This design was run with a modified .lib file in place of the original IHP SG13G2 PDK's. Gate delays, capacitances and power were changed (see the excerpt below), so these are not the results of the original IHP SG13G2. The PDK's .lef, .gds and wire RC files are unchanged.

## config.mk

```make
export PLATFORM = ihp-sg13g2
export DESIGN_NAME = fifo_wr_arbiter
export DESIGN_NICKNAME = d
export VERILOG_FILES = /design/src/rtl/fifo_wr_arbiter.sv
export SDC_FILE = /design/constraint.sdc
export NUM_CORES = 1
export LEC_CHECK = 0
export BUFFER_PORTS_ARGS = -buffer_cell sg13g2_buf_2
export CAP_MARGIN = 15
export CORE_AREA = 20 20 83 86
export DETAILED_ROUTE_END_ITERATION = 6
export DIE_AREA = 0 0 103 106
export LIB_FILES = /design/modified/sg13g2_stdcell_typ_1p20V_25C.lib
export PLACE_DENSITY = 0.68
export SYNTH_ARGS = -nofsm -noshare
export SYNTH_HDL_FRONTEND = slang
export SYNTH_SLANG_ARGS = --single-unit
```

## constraint.sdc

```tcl
create_clock -name clk -period 0.98 [get_ports clk]
set_input_delay 0.196 -clock clk [delete_from_list [all_inputs] [get_ports clk]]
set_output_delay 0.196 -clock clk [all_outputs]
set_load 0.02 [all_outputs]
```

## src/rtl/fifo_wr_arbiter.sv

```systemverilog
// fifo_wr_arbiter
//
// Shares the write port of a single syncfifo among N_REQ producers. Ownership is
// handed out round-robin. An owner keeps the port for at most BURST_MAX words and
// then gives it up. A full FIFO stalls the owner, and the owner keeps its turn.
//
// Ports
//   clk        rising-edge clock
//   rst        asynchronous reset, active-low
//   req        per-producer write request (held with stable data until granted)
//   req_dt     packed producer data, producer i in [i*DT_WIDTH +: DT_WIDTH]
//   f_full     syncfifo full flag
//   gnt        one-hot: producer's word is accepted this cycle
//   wrt_en     syncfifo write enable
//   wrt_dt     syncfifo write data
//   busy       high while a producer owns the port
//   cur_owner  current (or most recent) owner index

module fifo_wr_arbiter #(
    parameter int unsigned N_REQ     = 4,
    parameter int unsigned DT_WIDTH  = 8,
    parameter int unsigned BURST_MAX = 4,
    localparam int unsigned OWN_W    = $clog2(N_REQ),
    localparam int unsigned CNT_W    = $clog2(BURST_MAX + 1)
) (
    input  logic                      clk,
    input  logic                      rst,
    input  logic [N_REQ-1:0]          req,
    input  logic [N_REQ*DT_WIDTH-1:0] req_dt,
    input  logic                      f_full,
    output logic [N_REQ-1:0]          gnt,
    output logic                      wrt_en,
    output logic [DT_WIDTH-1:0]       wrt_dt,
    output logic                      busy,
    output logic [OWN_W-1:0]          cur_owner
);

    typedef enum logic [0:0] {StIdle, StOwn} state_e;

    state_e             state_q, state_d;
    logic [OWN_W-1:0]   owner_q, owner_d;
    logic [OWN_W-1:0]   last_owner_q, last_owner_d;
    logic [CNT_W-1:0]   burst_cnt_q, burst_cnt_d;

    logic [OWN_W-1:0]    pick;
    logic [OWN_W-1:0]    cand;
    logic                pick_found;
    logic [DT_WIDTH-1:0] owner_dt;
    logic                own_write;
    logic                burst_last;

    // The owner writes only when it still requests and the FIFO has room this cycle.
    // A full FIFO therefore always blocks the write, even if a read happens in the same cycle.
    assign own_write  = (state_q == StOwn) && req[owner_q] && !f_full;
    assign burst_last = (burst_cnt_q == CNT_W'(BURST_MAX - 1));

    // Round-robin pick: the first requester found when scanning upward from last_owner+1,
    // wrapping modulo N_REQ.
    always_comb begin
        pick       = last_owner_q;
        cand       = '0;
        pick_found = 1'b0;
        for (int unsigned k = 1; k <= N_REQ; k++) begin
            cand = OWN_W'((32'(last_owner_q) + k) % N_REQ);
            if (!pick_found && req[cand]) begin
                pick       = cand;
                pick_found = 1'b1;
            end
        end
    end

    // Data mux for the owner's slice.
    always_comb begin
        owner_dt = '0;
        for (int unsigned i = 0; i < N_REQ; i++) begin
            if (owner_q == OWN_W'(i)) begin
                owner_dt = req_dt[i*DT_WIDTH +: DT_WIDTH];
            end
        end
    end

    // State register.
    always_ff @(posedge clk or negedge rst) begin
        if (!rst) begin
            state_q      <= StIdle;
            owner_q      <= '0;
            last_owner_q <= OWN_W'(N_REQ - 1);
            burst_cnt_q  <= '0;
        end else begin
            state_q      <= state_d;
            owner_q      <= owner_d;
            last_owner_q <= last_owner_d;
            burst_cnt_q  <= burst_cnt_d;
        end
    end

    // Next-state logic.
    always_comb begin
        state_d      = state_q;
        owner_d      = owner_q;
        last_owner_d = last_owner_q;
        burst_cnt_d  = burst_cnt_q;
        unique case (state_q)
            StIdle: begin
                if (|req) begin
                    state_d     = StOwn;
                    owner_d     = pick;
                    burst_cnt_d = '0;
                end
            end
            StOwn: begin
                if (own_write && burst_last) begin
                    state_d      = StIdle;
                    last_owner_d = owner_q;
                    burst_cnt_d  = '0;
                end else if (!req[owner_q]) begin
                    // Owner let go. Priority still rotates past it, even if it wrote nothing.
                    state_d      = StIdle;
                    last_owner_d = owner_q;
                    burst_cnt_d  = '0;
                end else if (own_write) begin
                    burst_cnt_d = burst_cnt_q + CNT_W'(1);
                end
                // Otherwise the FIFO is full: hold owner and count.
            end
            default: state_d = StIdle;
        endcase
    end

    // Outputs. Because this path is purely combinational, an asynchronous reset clears
    // wrt_en and gnt at once, so a word in flight is not written.
    always_comb begin
        gnt       = '0;
        wrt_en    = 1'b0;
        wrt_dt    = '0;
        busy      = (state_q == StOwn);
        cur_owner = owner_q;
        if (own_write) begin
            gnt[owner_q] = 1'b1;
            wrt_en       = 1'b1;
            wrt_dt       = owner_dt;
        end
    end

endmodule
```

## ihp-sg13g2_excerpts/config.mk

```make
# Excerpt of ihp-sg13g2/config.mk
# The design's config.mk overrides what is set with ?=.
export DONT_USE_CELLS += \
sg13g2_lgcp_1 \
sg13g2_sighold \
sg13g2_slgcp_1 \
sg13g2_dfrbp_2
export MIN_ROUTING_LAYER    ?= Metal2
export MAX_ROUTING_LAYER    ?= Metal5
```

## ihp-sg13g2_excerpts/tech.lef

```lef
# Excerpt of ihp-sg13g2/lef/sg13g2_tech.lef
LAYER Metal2
  TYPE ROUTING ;
  DIRECTION VERTICAL ;
  PITCH 0.48 ;
  WIDTH 0.20 ;
END Metal2
LAYER Metal3
  TYPE ROUTING ;
  DIRECTION HORIZONTAL ;
  PITCH 0.42 ;
  WIDTH 0.20 ;
END Metal3
LAYER Metal4
  TYPE ROUTING ;
  DIRECTION VERTICAL ;
  PITCH 0.48 ;
  WIDTH 0.20 ;
END Metal4
LAYER Metal5
  TYPE ROUTING ;
  DIRECTION HORIZONTAL ;
  PITCH 0.42 ;
  WIDTH 0.20 ;
END Metal5
# Excerpt of ihp-sg13g2/lef/sg13g2_stdcell.lef
SITE CoreSite
  CLASS CORE ;
  SIZE 0.48 BY 3.78 ;
END CoreSite
```

## ihp-sg13g2_excerpts/setRC.tcl

```tcl
# Excerpt of ihp-sg13g2/setRC.tcl
# kohm/um and pF/um, for estimates until the routed wires are extracted.
set_layer_rc -layer Metal2 -resistance 2.53519E-03 -capacitance 1.69121E-04
set_layer_rc -layer Metal3 -resistance 1.54329E-03 -capacitance 1.82832E-04
set_layer_rc -layer Metal4 -resistance 6.31424E-04 -capacitance 1.66454E-04
set_layer_rc -layer Metal5 -resistance 6.84051E-04 -capacitance 8.57431E-05
set_wire_rc -signal -resistance 2.07259E-03 -capacitance 1.73072E-04
set_wire_rc -clock -resistance 2.48603E-03 -capacitance 1.44812E-04
```

## ihp-sg13g2_excerpts/modified/cells.lib

```liberty
/* Modified .lib (not the original IHP SG13G2 values) */
/* Excerpt of the modified library that the flow read. Cells: for some kinds of gate, the type with
   the most total area after synthesis of the first run. It also covers part of the worst setup path
   after layout of the first run. Delay tables are given for some arcs of that path, cut to the rows
   and columns near its slews and loads. The other tables are samples, cut to their first index
   points. Everything else is left out. */
/* /design/modified/sg13g2_stdcell_typ_1p20V_25C.lib (modified) */
library (sg13g2_stdcell_typ_1p20V_25C) {
  delay_model : table_lookup;
  capacitive_load_unit (1,pf);
  leakage_power_unit : "1pW";
  time_unit : "1ns";
  voltage_unit : "1V";
  nom_voltage : 1.2;
  power_lut_template (POWER_7x7ds1) {
    variable_1 : input_transition_time;
    variable_2 : total_output_net_capacitance;
  }
  lu_table_template (TIMING_DELAY_7x7ds1) {
    variable_1 : input_net_transition;
    variable_2 : total_output_net_capacitance;
  }
  power_lut_template (passive_POWER_7x1ds1) {
    variable_1 : input_transition_time;
  }
  cell (sg13g2_a21oi_1) {
    area : 9.072;
    cell_leakage_power : 78.9891;
    pin (Y) {
      direction : "output";
      function : "!((A1*A2)+B1)";
      timing () {
        related_pin : "A1";
        timing_sense : negative_unate;
        timing_type : combinational;
        cell_rise (TIMING_DELAY_7x7ds1) {
          index_1 ("0.0186, 0.0966, 0.174");
          index_2 ("0.001, 0.0234");
          values ( \
            "0.0318989, 0.121518", \
            "0.0494005, 0.14359", \
            "0.0589809, 0.162147" \
          );
        }
      }
    }
    pin (A1) {
      direction : "input";
      capacitance : 0.00298378;
    }
    pin (A2) {
      direction : "input";
      capacitance : 0.003019;
    }
    pin (B1) {
      direction : "input";
      capacitance : 0.00284951;
    }
  }
  cell (sg13g2_and2_1) {
    area : 9.072;
    cell_leakage_power : 96.327;
    pin (X) {
      direction : "output";
      function : "(A*B)";
      timing () {
        related_pin : "A";
        timing_sense : positive_unate;
        timing_type : combinational;
        cell_rise (TIMING_DELAY_7x7ds1) {
          index_1 ("0.0186, 0.0966, 0.174");
          index_2 ("0.001, 0.0234");
          values ( \
            "0.0662975, 0.135082", \
            "0.0984872, 0.168245", \
            "0.119611, 0.190195" \
          );
        }
      }
    }
    pin (A) {
      direction : "input";
      capacitance : 0.00272054;
    }
    pin (B) {
      direction : "input";
      capacitance : 0.00271365;
    }
  }
  cell (sg13g2_buf_8) {
    area : 23.5872;
    cell_leakage_power : 284.003;
    pin (X) {
      direction : "output";
      function : "A";
      timing () {
        related_pin : "A";
        timing_sense : positive_unate;
        timing_type : combinational;
        cell_fall (TIMING_DELAY_7x7ds1) {
          index_1 ("0.0186, 0.0966");
          index_2 ("0.001, 0.1872");
          values ( \
            "0.0655624, 0.133727", \
            "0.104206, 0.173629" \
          );
        }
      }
      internal_power () {
        related_pin : "A";
        rise_power (POWER_7x7ds1) {
          index_1 ("0.0186, 0.0966, 0.174");
          index_2 ("0.001, 0.1872");
          values ( \
            "0.0442872, 0.0493523", \
            "0.0434148, 0.0469196", \
            "0.04396, 0.0461861" \
          );
        }
      }
    }
    pin (A) {
      direction : "input";
      capacitance : 0.00856578;
    }
  }
  cell (sg13g2_dfrbpq_1) {
    area : 48.9888;
    cell_leakage_power : 372.677;
    pin (Q) {
      direction : "output";
      function : "IQ";
      timing () {
        related_pin : "CLK";
        timing_sense : non_unate;
        timing_type : rising_edge;
        cell_rise (TIMING_DELAY_7x7ds1) {
          index_1 ("0.0186, 0.0966");
          index_2 ("0.0234, 0.039");
          values ( \
            "0.186107, 0.222492", \
            "0.21815, 0.254633" \
          );
        }
      }
    }
    pin (CLK) {
      direction : "input";
      capacitance : 0.00216035;
      internal_power () {
        rise_power (passive_POWER_7x1ds1) {
          index_1 ("0.0186, 0.0966, 0.174");
          values ( \
            "0.0142504, 0.013752, 0.0137861" \
          );
        }
      }
    }
    pin (D) {
      direction : "input";
      capacitance : 0.0011073;
    }
    pin (RESET_B) {
      direction : "input";
      capacitance : 0.00396759;
    }
    ff (IQ,IQN) {
      clear : "RESET_B'";
      clocked_on : "CLK";
      next_state : "D";
    }
  }
  cell (sg13g2_inv_1) {
    area : 5.4432;
    cell_leakage_power : 48.5125;
    pin (Y) {
      direction : "output";
      function : "!(A)";
      timing () {
        related_pin : "A";
        timing_sense : negative_unate;
        timing_type : combinational;
        cell_rise (TIMING_DELAY_7x7ds1) {
          index_1 ("0.0186, 0.0966, 0.174");
          index_2 ("0.001, 0.0234, 0.039");
          values ( \
            "0.0148066, 0.0611258, 0.0922586", \
            "0.02868, 0.0917129, 0.124086", \
            "0.0356107, 0.115942, 0.152091" \
          );
        }
      }
    }
    pin (A) {
      direction : "input";
      capacitance : 0.00318287;
    }
  }
  cell (sg13g2_mux4_1) {
    area : 38.1024;
    cell_leakage_power : 213.889;
    pin (X) {
      direction : "output";
      function : "(A0*(!S0*!S1))+(A1*(S0*!S1))+(A2*(!S0*S1))+(A3*(S0*S1))";
      timing () {
        related_pin : "A0";
        timing_sense : positive_unate;
        timing_type : combinational;
        cell_rise (TIMING_DELAY_7x7ds1) {
          index_1 ("0.0186, 0.0966, 0.174");
          index_2 ("0.001, 0.0234");
          values ( \
            "0.115494, 0.182427", \
            "0.143175, 0.210221", \
            "0.166323, 0.234165" \
          );
        }
      }
      internal_power () {
        related_pin : "S1";
        rise_power (POWER_7x7ds1) {
          index_1 ("0.0186, 0.0966, 0.174");
          index_2 ("0.001, 0.0234, 0.039");
          values ( \
            "0.00624663, 0.00649796, 0.00653635", \
            "0.00649309, 0.00679751, 0.0068175", \
            "0.00672153, 0.00695177, 0.00701225" \
          );
        }
      }
    }
    pin (A0) {
      direction : "input";
      capacitance : 0.00283805;
    }
    pin (A1) {
      direction : "input";
      capacitance : 0.00281493;
    }
    pin (A2) {
      direction : "input";
      capacitance : 0.00283667;
    }
    pin (A3) {
      direction : "input";
      capacitance : 0.00289967;
    }
    pin (S0) {
      direction : "input";
      capacitance : 0.00841376;
    }
    pin (S1) {
      direction : "input";
      capacitance : 0.00511841;
    }
  }
  cell (sg13g2_nand2_1) {
    area : 7.2576;
    cell_leakage_power : 45.4975;
    pin (Y) {
      direction : "output";
      function : "!(A*B)";
    }
    pin (A) {
      direction : "input";
      capacitance : 0.00308795;
    }
    pin (B) {
      direction : "input";
      capacitance : 0.00318659;
    }
  }
  cell (sg13g2_nand2_2) {
    area : 10.8864;
    pin (Y) {
      direction : "output";
      function : "!(A*B)";
      timing () {
        related_pin : "B";
        timing_sense : negative_unate;
        timing_type : combinational;
        cell_fall (TIMING_DELAY_7x7ds1) {
          index_1 ("0.0186, 0.0966");
          index_2 ("0.001, 0.0468");
          values ( \
            "0.0268318, 0.106548", \
            "0.0458844, 0.136122" \
          );
        }
      }
    }
    pin (A) {
      direction : "input";
      capacitance : 0.00598303;
    }
    pin (B) {
      direction : "input";
      capacitance : 0.00611305;
    }
  }
  cell (sg13g2_nor2b_1) {
    area : 9.072;
    cell_leakage_power : 98.9961;
    pin (Y) {
      direction : "output";
      function : "!(A+!B_N)";
      timing () {
        related_pin : "A";
        timing_sense : negative_unate;
        timing_type : combinational;
        cell_rise (TIMING_DELAY_7x7ds1) {
          index_1 ("0.0186, 0.0966");
          index_2 ("0.001, 0.0234");
          values ( \
            "0.0356752, 0.169769", \
            "0.0588366, 0.205394" \
          );
        }
      }
    }
    pin (A) {
      direction : "input";
      capacitance : 0.00309889;
    }
    pin (B_N) {
      direction : "input";
      capacitance : 0.00240189;
    }
  }
  cell (sg13g2_nor2b_2) {
    area : 12.7008;
    pin (Y) {
      direction : "output";
      function : "!(A+!B_N)";
      timing () {
        related_pin : "B_N";
        timing_sense : positive_unate;
        timing_type : combinational;
        cell_rise (TIMING_DELAY_7x7ds1) {
          index_1 ("0.0186, 0.0966");
          index_2 ("0.001, 0.0468, 0.078");
          values ( \
            "0.0793429, 0.216122, 0.306818", \
            "0.11775, 0.254648, 0.345632" \
          );
        }
      }
    }
    pin (A) {
      direction : "input";
      capacitance : 0.00601195;
    }
    pin (B_N) {
      direction : "input";
      capacitance : 0.0028413;
    }
  }
  cell (sg13g2_o21ai_1) {
    area : 9.072;
    cell_leakage_power : 98.7792;
    pin (Y) {
      direction : "output";
      function : "!((A1+A2)*B1)";
      timing () {
        related_pin : "A1";
        timing_sense : negative_unate;
        timing_type : combinational;
        cell_rise (TIMING_DELAY_7x7ds1) {
          index_1 ("0.0186, 0.0966, 0.174");
          index_2 ("0.001, 0.0234");
          values ( \
            "0.062831, 0.210209", \
            "0.0896274, 0.24067", \
            "0.107051, 0.266739" \
          );
        }
      }
    }
    pin (A1) {
      direction : "input";
      capacitance : 0.00394471;
    }
    pin (A2) {
      direction : "input";
      capacitance : 0.0039085;
    }
    pin (B1) {
      direction : "input";
      capacitance : 0.00375527;
    }
  }
  cell (sg13g2_xnor2_1) {
    area : 14.5152;
    cell_leakage_power : 74.0115;
    pin (Y) {
      direction : "output";
      function : "!(A^B)";
      timing () {
        related_pin : "A";
        timing_sense : non_unate;
        timing_type : combinational;
        cell_rise (TIMING_DELAY_7x7ds1) {
          index_1 ("0.0186, 0.0966, 0.174");
          index_2 ("0.001, 0.0234, 0.039");
          values ( \
            "0.0473246, 0.162181, 0.240422", \
            "0.0712859, 0.190167, 0.268725", \
            "0.0861711, 0.214339, 0.293575" \
          );
        }
      }
    }
    pin (A) {
      direction : "input";
      capacitance : 0.00511583;
    }
    pin (B) {
      direction : "input";
      capacitance : 0.00463036;
    }
  }
}
```

The following results are with the modified .lib, not the original.
# Yosys cells after proc, flatten, opt, wreduce, memory -nomap -nowiden
# Index checks and enable logic that the tools add are counted.
[totals]
reg_bits = 8
inputBits = 39
word_cells = 76
[classes]
bitwise = 1
eq_ne = 7
reduce_logical = 16
muxes = 37
n_addsub = 5
n_lt_le_gt_ge = 6
[ops]
columns = ["operator", "n"]
rows = [
  ["8-bit two-way mux", 5],
  ["2-bit by 3-bit < comparator with 1-bit output (second input constant)", 5],
  ["1-bit two-way mux", 13],
  ["2-bit two-way mux", 6],
  ["3-bit two-way mux", 4],
  ["1-bit binary-select mux with 2-bit select", 5],
  ["1-bit logical AND", 7],
  ["3-bit case mux with 2 select lines", 1],
  ["2-bit AND reduction", 3],
  ["2-bit by 1-bit adder with 2-bit output (second input constant)", 2],
  ["2-bit adder (second input constant)", 2],
  ["2-bit == test (second input constant)", 2],
  ["1-bit zero test", 4],
  ["4-bit two-way mux", 1],
  ["4-bit by 3-bit != test with 1-bit output (second input constant)", 1],
  ["4-bit OR reduction", 1],
  ["3-bit by 1-bit adder with 3-bit output (second input constant)", 1],
  ["3-bit by 2-bit == test with 1-bit output (second input constant)", 1],
  ["1-bit demux with 2-bit select", 1],
  ["2-bit by 1-bit == test with 1-bit output (second input constant)", 1],
  ["2-bit by 1-bit greater-or-equal comparator with 1-bit output (second input constant)", 1],
  ["2-bit zero test", 1],
  ["2-bit by 1-bit != test with 1-bit output (second input constant)", 1],
  ["2-bit != test (second input constant)", 1],
  ["other kinds (2)", 2],
]

# Logic depth before layout (Yosys ltp)
# Gate-level depths: netlist of the first run.
[logic_depth]
word_depth = 13
depth_mapped = 5

# Worst setup path before layout of the first run
# OpenSTA, ideal clock, no wires.
[synth_path]
path_kind = "register to output"
from = "register owner_q[1] (netlist: cur_owner[1])"
to = "output port wrt_dt[0]"
t_required_ns = 0.784
slack_ns = 0.011
arrival_time_ns = 0.773
path_stages_with_launch = 6
path_buffers = 2
path_cell_list = "dfrbpq_1 > buf_8 > mux4_1 > nand2_2 > buf_8 > nor2b_1"
[synth_between]
elab_chain_cells = 6
[synth_lines]
columns = ["element", "line_no", "source"]
rows = [
  ["from (decl)", "41", "logic [OWN_W-1:0] owner_q, owner_d;"],
  ["from (signal assigned)", "91", "owner_q <= owner_d;"],
  ["2-bit zero test", "76", "if (owner_q == OWN_W'(i)) begin"],
  ["8-bit two-way mux (4 in a row)", "76", ""],
  ["8-bit two-way mux (*)", "138", "if (own_write) begin"],
  ["to (decl)", "33", "output logic [DT_WIDTH-1:0] wrt_dt,"],
]
# Mark *: on every way between the ends. The rest lies on a longest branch, timed or not. The select of a mux whose other input is x is not followed.

# Worst setup path after layout of the first run
[layout_path]
from = "register state_q (netlist: busy)"
to = "output port wrt_dt[0]"
[layout_between]
elab_chain_cells = 3
[layout_lines]
columns = ["element", "line_no", "source"]
rows = [
  ["from (decl)", "40", "state_e state_q, state_d;"],
  ["from (signal assigned)", "85", "state_q <= StIdle;"],
  ["from (signal assigned)", "90", "state_q <= state_d;"],
  ["1-bit logical AND (2 in a row)", "54", "assign own_write = (state_q == StOwn) && req[owner_q] && !f_full;"],
  ["8-bit two-way mux", "138", ""],
]
# No other way between the ends.

# The excerpt's cells in the synthesized netlist of the first run
[synth_cell_usage]
columns = ["lib_cell", "n", "area_um2"]
rows = [
  ["dfrbpq_1", 8, 391.9],
  ["mux4_1", 9, 342.9],
  ["buf_8", 4, 94.3],
  ["nor2b_1", 10, 90.7],
  ["o21ai_1", 8, 72.6],
  ["and2_1", 6, 54.4],
  ["a21oi_1", 5, 45.4],
  ["inv_1", 8, 43.5],
  ["nor2b_2", 3, 38.1],
  ["nand2_1", 4, 29.0],
  ["xnor2_1", 1, 14.5],
  ["nand2_2", 1, 10.9],
  ["types not in the excerpt (12)", 22, 273.9],
  ["all cells", 89, 1502.2],
]

# Cell delays on the worst setup path of the routed design of the first run
# Loads are pin plus wire capacitance. Wire resistance can move a delay away from a plain table lookup.
[layout_launch]
path_kind = "register to output"
launch_clock_arrival_ns = 0.1514
[layout_path_arcs]
columns = ["lib_cell", "arc", "edge_in_out", "wire_delay_in_ns", "input_transition_ns", "output_load_pF", "arc_delay_ns"]
rows = [
  ["dfrbpq_1", "CLK -> Q", "rise -> rise", 0.0000, 0.0443, 0.0256, 0.2016],
  ["nor2b_2", "B_N -> Y", "rise -> rise", 0.0004, 0.0921, 0.0121, 0.1485],
  ["nand2_2", "B -> Y", "rise -> fall", 0.0002, 0.0684, 0.0284, 0.0903],
  ["buf_8", "A -> X", "fall -> fall", 0.0005, 0.0777, 0.0451, 0.1110],
  ["nor2b_1", "A -> Y", "fall -> rise", 0.0006, 0.0342, 0.0055, 0.0679],
  ["buf_2", "A -> X", "rise -> rise", 0.0001, 0.0651, 0.0256, 0.1207],
]
[layout_path_end]
arrival_time_ns = 0.8937
t_required_ns = 0.7840
slack_ns = -0.1097

The following results are with the modified .lib, not the original.
==> results of run 1 <==
==> tightest hold or removal path, stage by stage, from the launching register on <==
cell and delay, ns:
dfrbpq_1 0.14, inv_1 0.03, a21oi_1 0.02
==> timing repair <==
action	in CTS	in global routing
setup endpoints to repair	13	13
gates resized for setup	5	7
hold buffers	0	0
pin swaps	0	0
setup buffers	1	0
gates cloned	0	0
hold endpoints to repair	0	0
==> kinds of logic (layout without fill, tap and decap cells) <==
family | after synthesis | count (layout) | synth area share (%)
AND/OR/NAND/NOR | 36 | 36 | 23.3
AO/OA/AOI/OAI | 18 | 18 | 12.1
buffers and inverters | 13 | 81 | 10.1
multiplexers | 12 | 12 | 26.5
flip-flops | 8 | 8 | 26.1
XOR/XNOR | 2 | 2 | 1.93
==> layer usage <==
layer / wire (µm) / track usage [%] / up-vias
Metal5: 1 / 0 / -
Metal4: 70 / 0 / 2
Metal1: - / - / 472
Metal3: 2040 / 9.18 / 24
Metal2: 2160 / 12.4 / 374
==> Yosys cell counts <==
| master | count |
|---|---|
| buf_4 | 1 |
| nand2_1 | 4 |
| nor4_2 | 1 |
| nand2_2 | 1 |
| a22oi_1 | 2 |
| a21oi_1 | 5 |
| dfrbpq_1 | 8 |
| nor3_2 | 1 |
| xnor2_1 | 1 |
| mux2_1 | 3 |
| nand2b_1 | 1 |
| o21ai_1 | 8 |
| buf_8 | 4 |
| mux4_1 | 9 |
| nor2b_1 | 10 |
| a221oi_1 | 2 |
| nor2b_2 | 3 |
| inv_1 | 8 |
| and4_1 | 1 |
| nor3_1 | 4 |
| nor2_1 | 4 |
| a21o_1 | 1 |
| and2_1 | 6 |
| xor2_1 | 1 |
==> how the worst min path moves through the flow <==
| stage | endpoint | cells after the start | startpoint |
|---|---|---|---|
| after floorplan | burst_cnt_q[2]$_DFFE_PN0P_ | 2 | burst_cnt_q[2]$_DFFE_PN0P_ |
| after global placement | burst_cnt_q[2]$_DFFE_PN0P_ | 2 | burst_cnt_q[2]$_DFFE_PN0P_ |
| after detailed placement | burst_cnt_q[2]$_DFFE_PN0P_ | 2 | burst_cnt_q[2]$_DFFE_PN0P_ |
| after CTS | burst_cnt_q[2]$_DFFE_PN0P_ | 2 | burst_cnt_q[2]$_DFFE_PN0P_ |
| after global routing | burst_cnt_q[2]$_DFFE_PN0P_ | 2 | burst_cnt_q[2]$_DFFE_PN0P_ |
| final | burst_cnt_q[2]$_DFFE_PN0P_ | 2 | burst_cnt_q[2]$_DFFE_PN0P_ |
==> power by group <==
part / switching [W] / total [W] / internal, W
registers: 0.000119 / 0.000933 / 0.000813
logic: 0.000624 / 0.00157 / 0.000948
clock network: 0.0000614 / 0.000134 / 0.0000723
total: 0.000804 / 0.00264 / 0.00183
==> sequential cells by signal, summed over array words and instances, names as in the netlist <==
signal and flops:
last_owner_q 2, cur_owner 2, busy 1, burst_cnt_q 3
==> layout make-up <==
class                   count  area, µm²
fillers                   220       1620
multi-input cells          68        973
repair buffers             70        709
flip-flops and latches      8        396
inverters                   8       45.4
clock buffers               3       27.2
==> stage by stage <==
stage          instances  power, W   TNS, ns
2_1_floorplan         89   0.00205         0
3_3_place_gp         153   0.00233  -0.00306
5_1_grt              157   0.00277     -1.72
4_1_cts              157   0.00255    -0.959
6_report             157   0.00264     -1.00
3_5_place_dp         153   0.00235   -0.0559
==> reports/results.ini, run 1 <==
[run_status]
status=finished with violations
violations=setup timing

[clock_network]
cts_tree=done
cts_sinks=8
clk_pin_slew_ns=0.04
clk_latency_ns=0.15
cts_root_buf=buf_2
htreeDepth=1
cts_buffer_depth=2
numCtsBuffers=3

[worst_setup_path]
cp_top_family=simple AND/OR/NAND/NOR gates
cp-start-kind=flop
end_kind=output pin
crit_path_cell_trace=nor2b_2, nand2_2, buf_8, nor2b_1, buf_2
critical-path-slowest-cell=dfrbpq_1
crit_required_ns=0.78
crit_end=wrt_dt[0]
crit_arrival_ns=0.89
crit_type=reg -> out
r2r_cells=4
worstReg2RegStart=cur_owner[1]$_DFFE_PN0P_
worst_path_largest_cell_delay_ns=0.20
worstReg2RegEnd=last_owner_q[0]$_DFFE_PN1P_
path_max_fanout=7
ff2ff_setup_slack_ns=0.18
startpoint=busy$_DFF_PN0_
cp.depth=5
cp_num_buf_inv=2

[routing]
vias=872
drtIter0Drc=37
wl_per_cell_um=27.2
ant_nets=0
dr.pass1.iters=4
drc_errors=0
drt-total-wl_um=4270
via_per_inst=5.55

[yosys]
ys_top_cells_by_area=dfrbpq_1 26%, mux4_1 23%, buf_8 6.3%
synth-seq-cells=8
synth_area_leader_cell=dfrbpq_1
netlist_area_mm2=0.00150
synth_nets=128
ys_types=24
synth-warning-count=1
seq_area_frac_synth_pct=26.1
synth_top_area_share_pct=26.1
synth_cells=89
synth_area_per_cell_um2=16.9

[sta]
slew_viol_final=0
setup_ws_ns=-0.110
grt_setup_unrepaired=yes
period_needed_ns=1.09
hold_viol_final=0
max_slew.worst_pin.slew_ns=0.200
setup_viol=13
fmax_mhz=918
fin_hold_ws_ns=0.220
timing.slew.headroom_pct=92.0
drv_fanout=0
fin_crit_sh_pct=111
skew_ns=0.000879

[finish]
nets=198
area_growth_pct=43.1
n_antenna_cell=0
final_util_pct=57.0
final_common_cell=buf_2
post-route-cell-area_mm2=0.00215
layout_common_cells=57 x buf_2, 9 x mux4_1, 8 x nor2b_1, 8 x o21ai_1, 8 x buf_1
drive_above_1_share_pct=49.0

[global_routing]
grt_usage_pct=5.28
grt-ovfl-total=0
grt_max_degree=9
grt_pass1_wl_um=6250
grt_antenna_before_repair=0
first_global_vias=901

[die]
num_rows=16
initial_core_util_pct=39.8
n_tap_cell=0
core_area_mm2=0.00377
io_pins=55
die_y_um=106
die_area_mm2=0.0109
chipWidth_um=103

[place]
dpl_worst_slack_ns=-0.0183
gp_congestion=0.603
hpwl_um=3570
post_dp_cell_area_mm2=0.00203
port-buffer-count=54

[power]
p_leak_nw=79.3
peakVddDrop_uv=15300
power_density_mw_per_mm2=1230

[hold_path]
hold_path.class=reg -> reg

[flow_run]
maxCapViolations=0

Note: power is estimated with default switching activity, not from simulation.
==> run 2, diff against run 1 <==
--- a/config.mk
+++ b/config.mk
@@ -5,13 +5,14 @@
 export SDC_FILE = /design/constraint.sdc
 export NUM_CORES = 1
 export LEC_CHECK = 0
+export ABC_AREA = 1
 export BUFFER_PORTS_ARGS = -buffer_cell sg13g2_buf_2
 export CAP_MARGIN = 15
 export CORE_AREA = 20 20 83 86
 export DETAILED_ROUTE_END_ITERATION = 6
 export DIE_AREA = 0 0 103 106
 export LIB_FILES = /design/modified/sg13g2_stdcell_typ_1p20V_25C.lib
-export PLACE_DENSITY = 0.68
+export PLACE_DENSITY = 0.73
 export SYNTH_ARGS = -nofsm -noshare
 export SYNTH_HDL_FRONTEND = slang
 export SYNTH_SLANG_ARGS = --single-unit
The following results are with the modified .lib, not the original.
==> run 2 against run 1 <==
Compared with the run above: clock power increased by 10%; wire length increased by 6.7%; flip-flop and latch count unchanged; synthesized cell count is 94% higher; die area unchanged; combinational power grew 17%; global-route usage is 0.49 points higher; power is 11% higher; fmax is 4.0% lower; the run still ends with setup timing unresolved; register-to-register slack lost 0.09 ns; via count rose by 35%; largest cell class unchanged.
==> reports/results.ini, run 2 <==
[run_status]
status=finished with violations
violations=setup timing

[sta]
period_needed_ns=1.14  ; +0.0454 ns
slew_viol_final=0  ; unchanged
skew_ns=0.00311  ; +0.00223 ns
fin_crit_sh_pct=116  ; +4.6 points
drv_fanout=0  ; unchanged
timing.slew.headroom_pct=94.6  ; +2.6 points
grt_setup_unrepaired=yes
setup_viol=13  ; unchanged
max_slew.worst_pin.slew_ns=0.136  ; -0.0640 ns
fmax_mhz=881  ; -4.0%
setup_ws_ns=-0.155  ; -0.0454 ns
fin_hold_ws_ns=0.232  ; +0.0117 ns
hold_viol_final=0  ; unchanged

[global_routing]
grt_max_degree=9  ; unchanged
grt-ovfl-total=0  ; unchanged
grt_pass1_wl_um=6920  ; +11%
grt_antenna_before_repair=0  ; unchanged
first_global_vias=1131  ; +26%
grt_usage_pct=5.77  ; +0.49 points

[place]
hpwl_um=3690  ; +3.4%
gp_congestion=0.557  ; -7.7%
port-buffer-count=54  ; unchanged

[power]
power_w=0.00293  ; +11%
p_leak_nw=61.1  ; -23%
peakVddDrop_uv=13900  ; -9.3%
p_sw_w=0.00113  ; +41%
p_comb_share_pct=62.9  ; +3.3 points
power_density_mw_per_mm2=1150  ; -6.4%
p_sw_share_pct=38.6  ; +8.1 points
p_int_w=0.00180  ; -1.8%
p_seq_share_pct=32.0  ; -3.4 points
power.share.clock_pct=5.0  ; about the same

[routing]
drc_errors=0  ; unchanged
wl_per_cell_um=18.4  ; -32%
vias=1173  ; +35%
ant_nets=0  ; unchanged
drt-total-wl_um=4560  ; +6.7%
drtIter0Drc=91  ; +150%
dr.pass1.iters=4  ; unchanged
via_per_inst=4.73  ; -15%

[yosys]
ys_top_cells_by_area=dfrbpq_1 23%, nand2_1 23%, inv_1 16%
synth_cells=173  ; +94%
synthTopCellsByCount=53 x nand2_1, 49 x inv_1, 25 x o21ai_1
seq_area_frac_synth_pct=23.2  ; -2.9 points
netlist_area_mm2=0.00169  ; +12%
ys_types=18  ; -25%
synthFlopType=dfrbpq_1
synth-seq-cells=8  ; unchanged
synth-warning-count=1  ; unchanged
synth_nets=212  ; +66%
synth_area_per_cell_um2=9.76  ; -42%
yosysMostFrequentCell=nand2_1
synth_top_area_share_pct=23.2  ; -2.9 points
synth_area_leader_cell=dfrbpq_1

[hold_path]
hold_path.class=reg -> reg

[clock_network]
numCtsBuffers=3  ; unchanged
cts_sinks=8  ; unchanged
htreeDepth=1  ; unchanged
clk_latency_ns=0.16  ; about the same
cts_root_buf=buf_2
cts_tree=done
cts_buffer_depth=2  ; unchanged
clk_pin_slew_ns=0.05  ; about the same

[finish]
nets=288  ; +45%
final_common_cell=buf_2
regMostFlops=burst_cnt_q
drive_above_1_share_pct=33.9  ; -15 points
n_antenna_cell=0  ; unchanged
largest_reg_flops=3  ; unchanged
layout_common_cells=49 x buf_2, 48 x nand2_1, 46 x inv_1
final_util_pct=67.6  ; +11 points
area_growth_pct=51.1

[die]
die_y_um=106  ; unchanged
chipWidth_um=103  ; unchanged
die_area_mm2=0.0109  ; unchanged
n_tap_cell=0  ; unchanged
initial_core_util_pct=44.8  ; +5.0 points
num_rows=16  ; unchanged
core_area_mm2=0.00377  ; unchanged
io_pins=55  ; unchanged

[worst_setup_path]
cp-start-kind=flop
crit_required_ns=0.78  ; about the same
path_max_fanout=6  ; -1
end_kind=output pin
crit_arrival_ns=0.94  ; +0.05 ns
crit_type=reg -> out

[flow_run]
maxCapViolations=0  ; unchanged

## run 2: changes by cell type in the layout (fill, tap and decap cells not counted), sizes merged, moves of 3 or more
cell | before | now
a21oi | 5 | 11
and2 | 6 | 0
buf | 73 | 77
inv | 8 | 51
mux2 | 3 | 0
mux4 | 9 | 0
nand2 | 5 | 57
nand4 | 0 | 3
nor2 | 4 | 10
nor2b | 13 | 0
nor3 | 5 | 0
o21ai | 8 | 25
## run 2: path summary, 6_finish.rpt
path	startpoint	to	slack, ns	cells past startpoint
setup / recovery	cur_owner[1]$_DFFE_PN0P_	wrt_dt[6]	-0.16	12
hold / removal	burst_cnt_q[2]$_DFFE_PN0P_	burst_cnt_q[2]$_DFFE_PN0P_	0.23	2
setup reg to reg	cur_owner[1]$_DFFE_PN0P_	burst_cnt_q[0]$_DFFE_PN0P_	0.09	13
hold reg to reg	burst_cnt_q[2]$_DFFE_PN0P_	burst_cnt_q[2]$_DFFE_PN0P_	0.23	2
max in group asynchronous	rst	cur_owner[0]$_DFFE_PN0P_	0.70	1
min in group asynchronous	rst	busy$_DFF_PN0_	0.26	1
## run 2: cell families (layout without fill, tap and decap cells)
group                  Yosys count  after routing  share of synthesized area [%]
buffers and inverters           53            128                           20.9
AND/OR/NAND/NOR                 74             74                           34.5
XOR/XNOR                         2              2                           1.72
flip-flops                       8              8                           23.2
AO/OA/AOI/OAI                   36             36                           19.7
## run 2: per-stage QoR
step	setup TNS [ns]	instance area (µm²)	std cells	setup slack, ns
2_1_floorplan	0	1690	173	0.00704
3_3_place_gp	0	2250	239	0.0290
3_5_place_dp	0	2250	239	0.0250
4_1_cts	-1.64	2430	245	-0.136
5_1_grt	-2.86	2550	248	-0.256
6_report	-1.63	2550	248	-0.155
## run 2: layout make-up
type	count	area [µm²]
timing repair buffer	73	871
fill	218	1220
multi-input combinational	112	962
sequential	8	396
inverter	51	290
clock buffer	4	34.5
## run 2: power by group through the flow
stage | clock (W) | sequential, W | combinational (W)
after floorplan | 0 | 0.000960 | 0.00107
final | 0.000148 | 0.000939 | 0.00184
after global placement | 0 | 0.000943 | 0.00154
after detailed placement | 0 | 0.000946 | 0.00153
after CTS | 0.000153 | 0.000935 | 0.00168
after global routing | 0.000171 | 0.000948 | 0.00204
## run 2: worst max-delay path, cell delays in order (launching register included)
cell and delay (ns):
dfrbpq_2 0.19, inv_2 0.03, nor2_2 0.08, nand2_2 0.05, nand2_2 0.03, inv_2 0.02, a21oi_2 0.05, nand2_2 0.05
inv_4 0.04, buf_16 0.07, o21ai_1 0.04, inv_1 0.05, buf_8 0.09
## run 2: timing repair
item | in CTS | in global routing
hold buffers | 0 | 0
pin swaps | 0 | 2
cloned | 0 | 0
gates resized for setup | 9 | 14
endpoints found under the setup margin | 13 | 13
setup buffers | 2 | 4
## run 2: metal layers
metal,global-route usage (%),vias up,routed length [µm]
Metal1,-,672,-
Metal2,16.7,490,2760
Metal3,7.74,11,1710
Metal4,0,0,87
Metal5,0,-,0
==> run 3, diff against run 2 <==
--- a/config.mk
+++ b/config.mk
@@ -9,6 +9,7 @@
 export BUFFER_PORTS_ARGS = -buffer_cell sg13g2_buf_2
 export CAP_MARGIN = 15
 export CORE_AREA = 20 20 83 86
+export CTS_BUF_LIST = sg13g2_buf_2 sg13g2_buf_4 sg13g2_buf_8
 export DETAILED_ROUTE_END_ITERATION = 6
 export DIE_AREA = 0 0 103 106
 export LIB_FILES = /design/modified/sg13g2_stdcell_typ_1p20V_25C.lib
The following results are with the modified .lib, not the original.
==> run 3 against run 2 <==
Compared with the run above: the flow still finishes with violations (setup timing); power rose by 0.40%; sequential share of layout area barely moved; flip-flop and latch count did not move; critical endpoint unchanged.
==> reports/results.ini, run 3 (synthesis gave the netlist of run 2 again) <==
[run_status]
status=finished with violations
violations=setup timing

[global_routing]
grt_usage_pct=5.80  ; +0.029 points
grt_max_degree=9  ; unchanged
first_global_vias=1129  ; -0.18%
grt_pass1_wl_um=6930  ; +0.10%
grt_antenna_before_repair=0  ; unchanged
grt-ovfl-total=0  ; unchanged

[die]
core_area_mm2=0.00377  ; unchanged
die_area_mm2=0.0109  ; unchanged
chipWidth_um=103  ; unchanged
num_rows=16  ; unchanged
die_y_um=106  ; unchanged
initial_core_util_pct=44.8  ; unchanged
io_pins=55  ; unchanged
n_tap_cell=0  ; unchanged

[clock_network]
cts_buffer_depth=2  ; unchanged
clk_latency_ns=0.16  ; about the same
numCtsBuffers=3  ; unchanged
cts_root_buf=buf_2
clk_pin_slew_ns=0.05  ; about the same
htreeDepth=1  ; unchanged
cts_tree=done
cts_sinks=8  ; unchanged

[worst_setup_path]
r2r_cells=13  ; unchanged
crit_path_cell_trace=inv_2, nor2_2, nand2_2, nand2_2, inv_2, a21oi_2, nand2_2, inv_4, buf_16, o21ai_1, inv_1, buf_8
startpoint=cur_owner[1]$_DFFE_PN0P_
crit_type=reg -> out
worst_path_largest_cell_delay_ns=0.19  ; about the same
worstReg2RegEnd=burst_cnt_q[0]$_DFFE_PN0P_
worstReg2RegStart=cur_owner[1]$_DFFE_PN0P_
crit_top_cell=nand2_2
crit_arrival_ns=0.94  ; about the same
ff2ff_setup_slack_ns=0.09  ; about the same
crit_required_ns=0.78  ; about the same
end_kind=output pin
critical-path-slowest-cell=dfrbpq_2
cp-start-kind=flop
path_max_fanout=6  ; unchanged

[place]
dpl_worst_slack_ns=0.0250  ; unchanged
port-buffer-count=54  ; unchanged
hpwl_um=3690  ; unchanged
gp_congestion=0.557  ; unchanged

[routing]
wl_metal2_um=2760  ; +0.15%
vias=1175  ; +0.17%
drt-total-wl_um=4560  ; about the same
metal3RoutedLength_um=1710  ; -0.12%
ant_nets=0  ; unchanged
metal4_length_um=87  ; unchanged
drtIter0Drc=85  ; -6.6%
via_per_inst=4.74  ; +0.17%
wl_per_cell_um=18.4  ; about the same
drc_errors=0  ; unchanged
dr.pass1.iters=4  ; unchanged

[finish]
nets=288  ; unchanged
layout_common_cells=50 x buf_2, 48 x nand2_1, 46 x inv_1
largest_reg_flops=3  ; unchanged
fillers=217  ; -0.46%
area_growth_pct=51.2  ; about the same
final_common_cell=buf_2
regMostFlops=burst_cnt_q
seq_area_um2=396  ; unchanged
drive_above_1_share_pct=34.3  ; +0.40 points
n_antenna_cell=0  ; unchanged
multi_input_area_um2=962  ; unchanged

[sta]
max_slew.worst_pin.slew_ns=0.136  ; unchanged
drv_fanout=0  ; unchanged
slew_viol_final=0  ; unchanged
fin_crit_sh_pct=116  ; +0.12 points
grt_setup_unrepaired=yes
period_needed_ns=1.14  ; +0.00119 ns
skew_ns=0.00361  ; +0.000500 ns
timing.slew.headroom_pct=94.6  ; unchanged
tns_ns=-1.64  ; -0.00969 ns
fmax_mhz=880  ; -0.10%
setup_ws_ns=-0.156  ; -0.00119 ns
fin_hold_ws_ns=0.232  ; -0.0000340 ns
setup_viol=13  ; unchanged
hold_viol_final=0  ; unchanged

[flow_run]
maxCapViolations=0  ; unchanged

[power]
power_density_mw_per_mm2=1150  ; +0.32%
peakVddDrop_uv=13900  ; about the same
p_leak_nw=61.1  ; about the same

[hold_path]
min_from=burst_cnt_q[2]$_DFFE_PN0P_
hold_path.class=reg -> reg
holdPathStages=2  ; unchanged
hold_path_end=burst_cnt_q[2]$_DFFE_PN0P_

[run 3: worst max path at each step]
stage	end	slack, ns	cells past startpoint
global route	wrt_dt[6]	-0.26	12
global placement	wrt_dt[6]	0.03	11
floorplan	wrt_dt[4]	0.007	10
CTS	wrt_dt[2]	-0.14	8
finish	wrt_dt[6]	-0.16	12
detailed placement	wrt_dt[4]	0.02	11
[run 3: layout make-up]
type,instances,share of cell area (%)
Sequential cell,8,15.5
Multi-Input combinational cell,112,37.6
Clock buffer,4,1.42
Inverter,51,11.4
Timing Repair Buffer,73,34.1
[run 3: stage by stage]
stage                     instances  area, µm²  power, W  utilization, %
after floorplan                 173       1690   0.00203               -
after global placement          239       2250   0.00248            59.7
after detailed placement        239       2250   0.00248            59.7
after CTS                       245       2430   0.00278            64.5
after global routing            248       2550   0.00317            67.7
final                           248       2550   0.00294            67.7
[run 3: timing repair]
item,in CTS,in global routing
endpoints found under the setup margin,13,13
pin swaps,0,2
hold buffers,0,0
hold endpoints to repair,0,0
resized for setup,9,14
setup buffers,2,4
[run 3: power by group]
group | total (W) | switching [W] | internal, W
Sequential | 0.000939 | 0.000111 | 0.000828
Clock | 0.000158 | 0.0000627 | 0.0000955
Combinational | 0.00185 | 0.000959 | 0.000886
Total | 0.00294 | 0.00113 | 0.00181
[run 3: worst max-delay path: cells and delay by family, from the launching register on]
kind	cells	cell delay, ns
compound gates	2	0.09
buf+inv	6	0.30
flops	1	0.19
simple gates	4	0.21
[run 3: layer usage]
metal,share of wire [%],GRT usage (%),vias to the layer above
Metal5,0,0,-
Metal4,1.9,0,0
Metal3,37,7.83,11
Metal2,61,16.7,492
Metal1,-,-,672
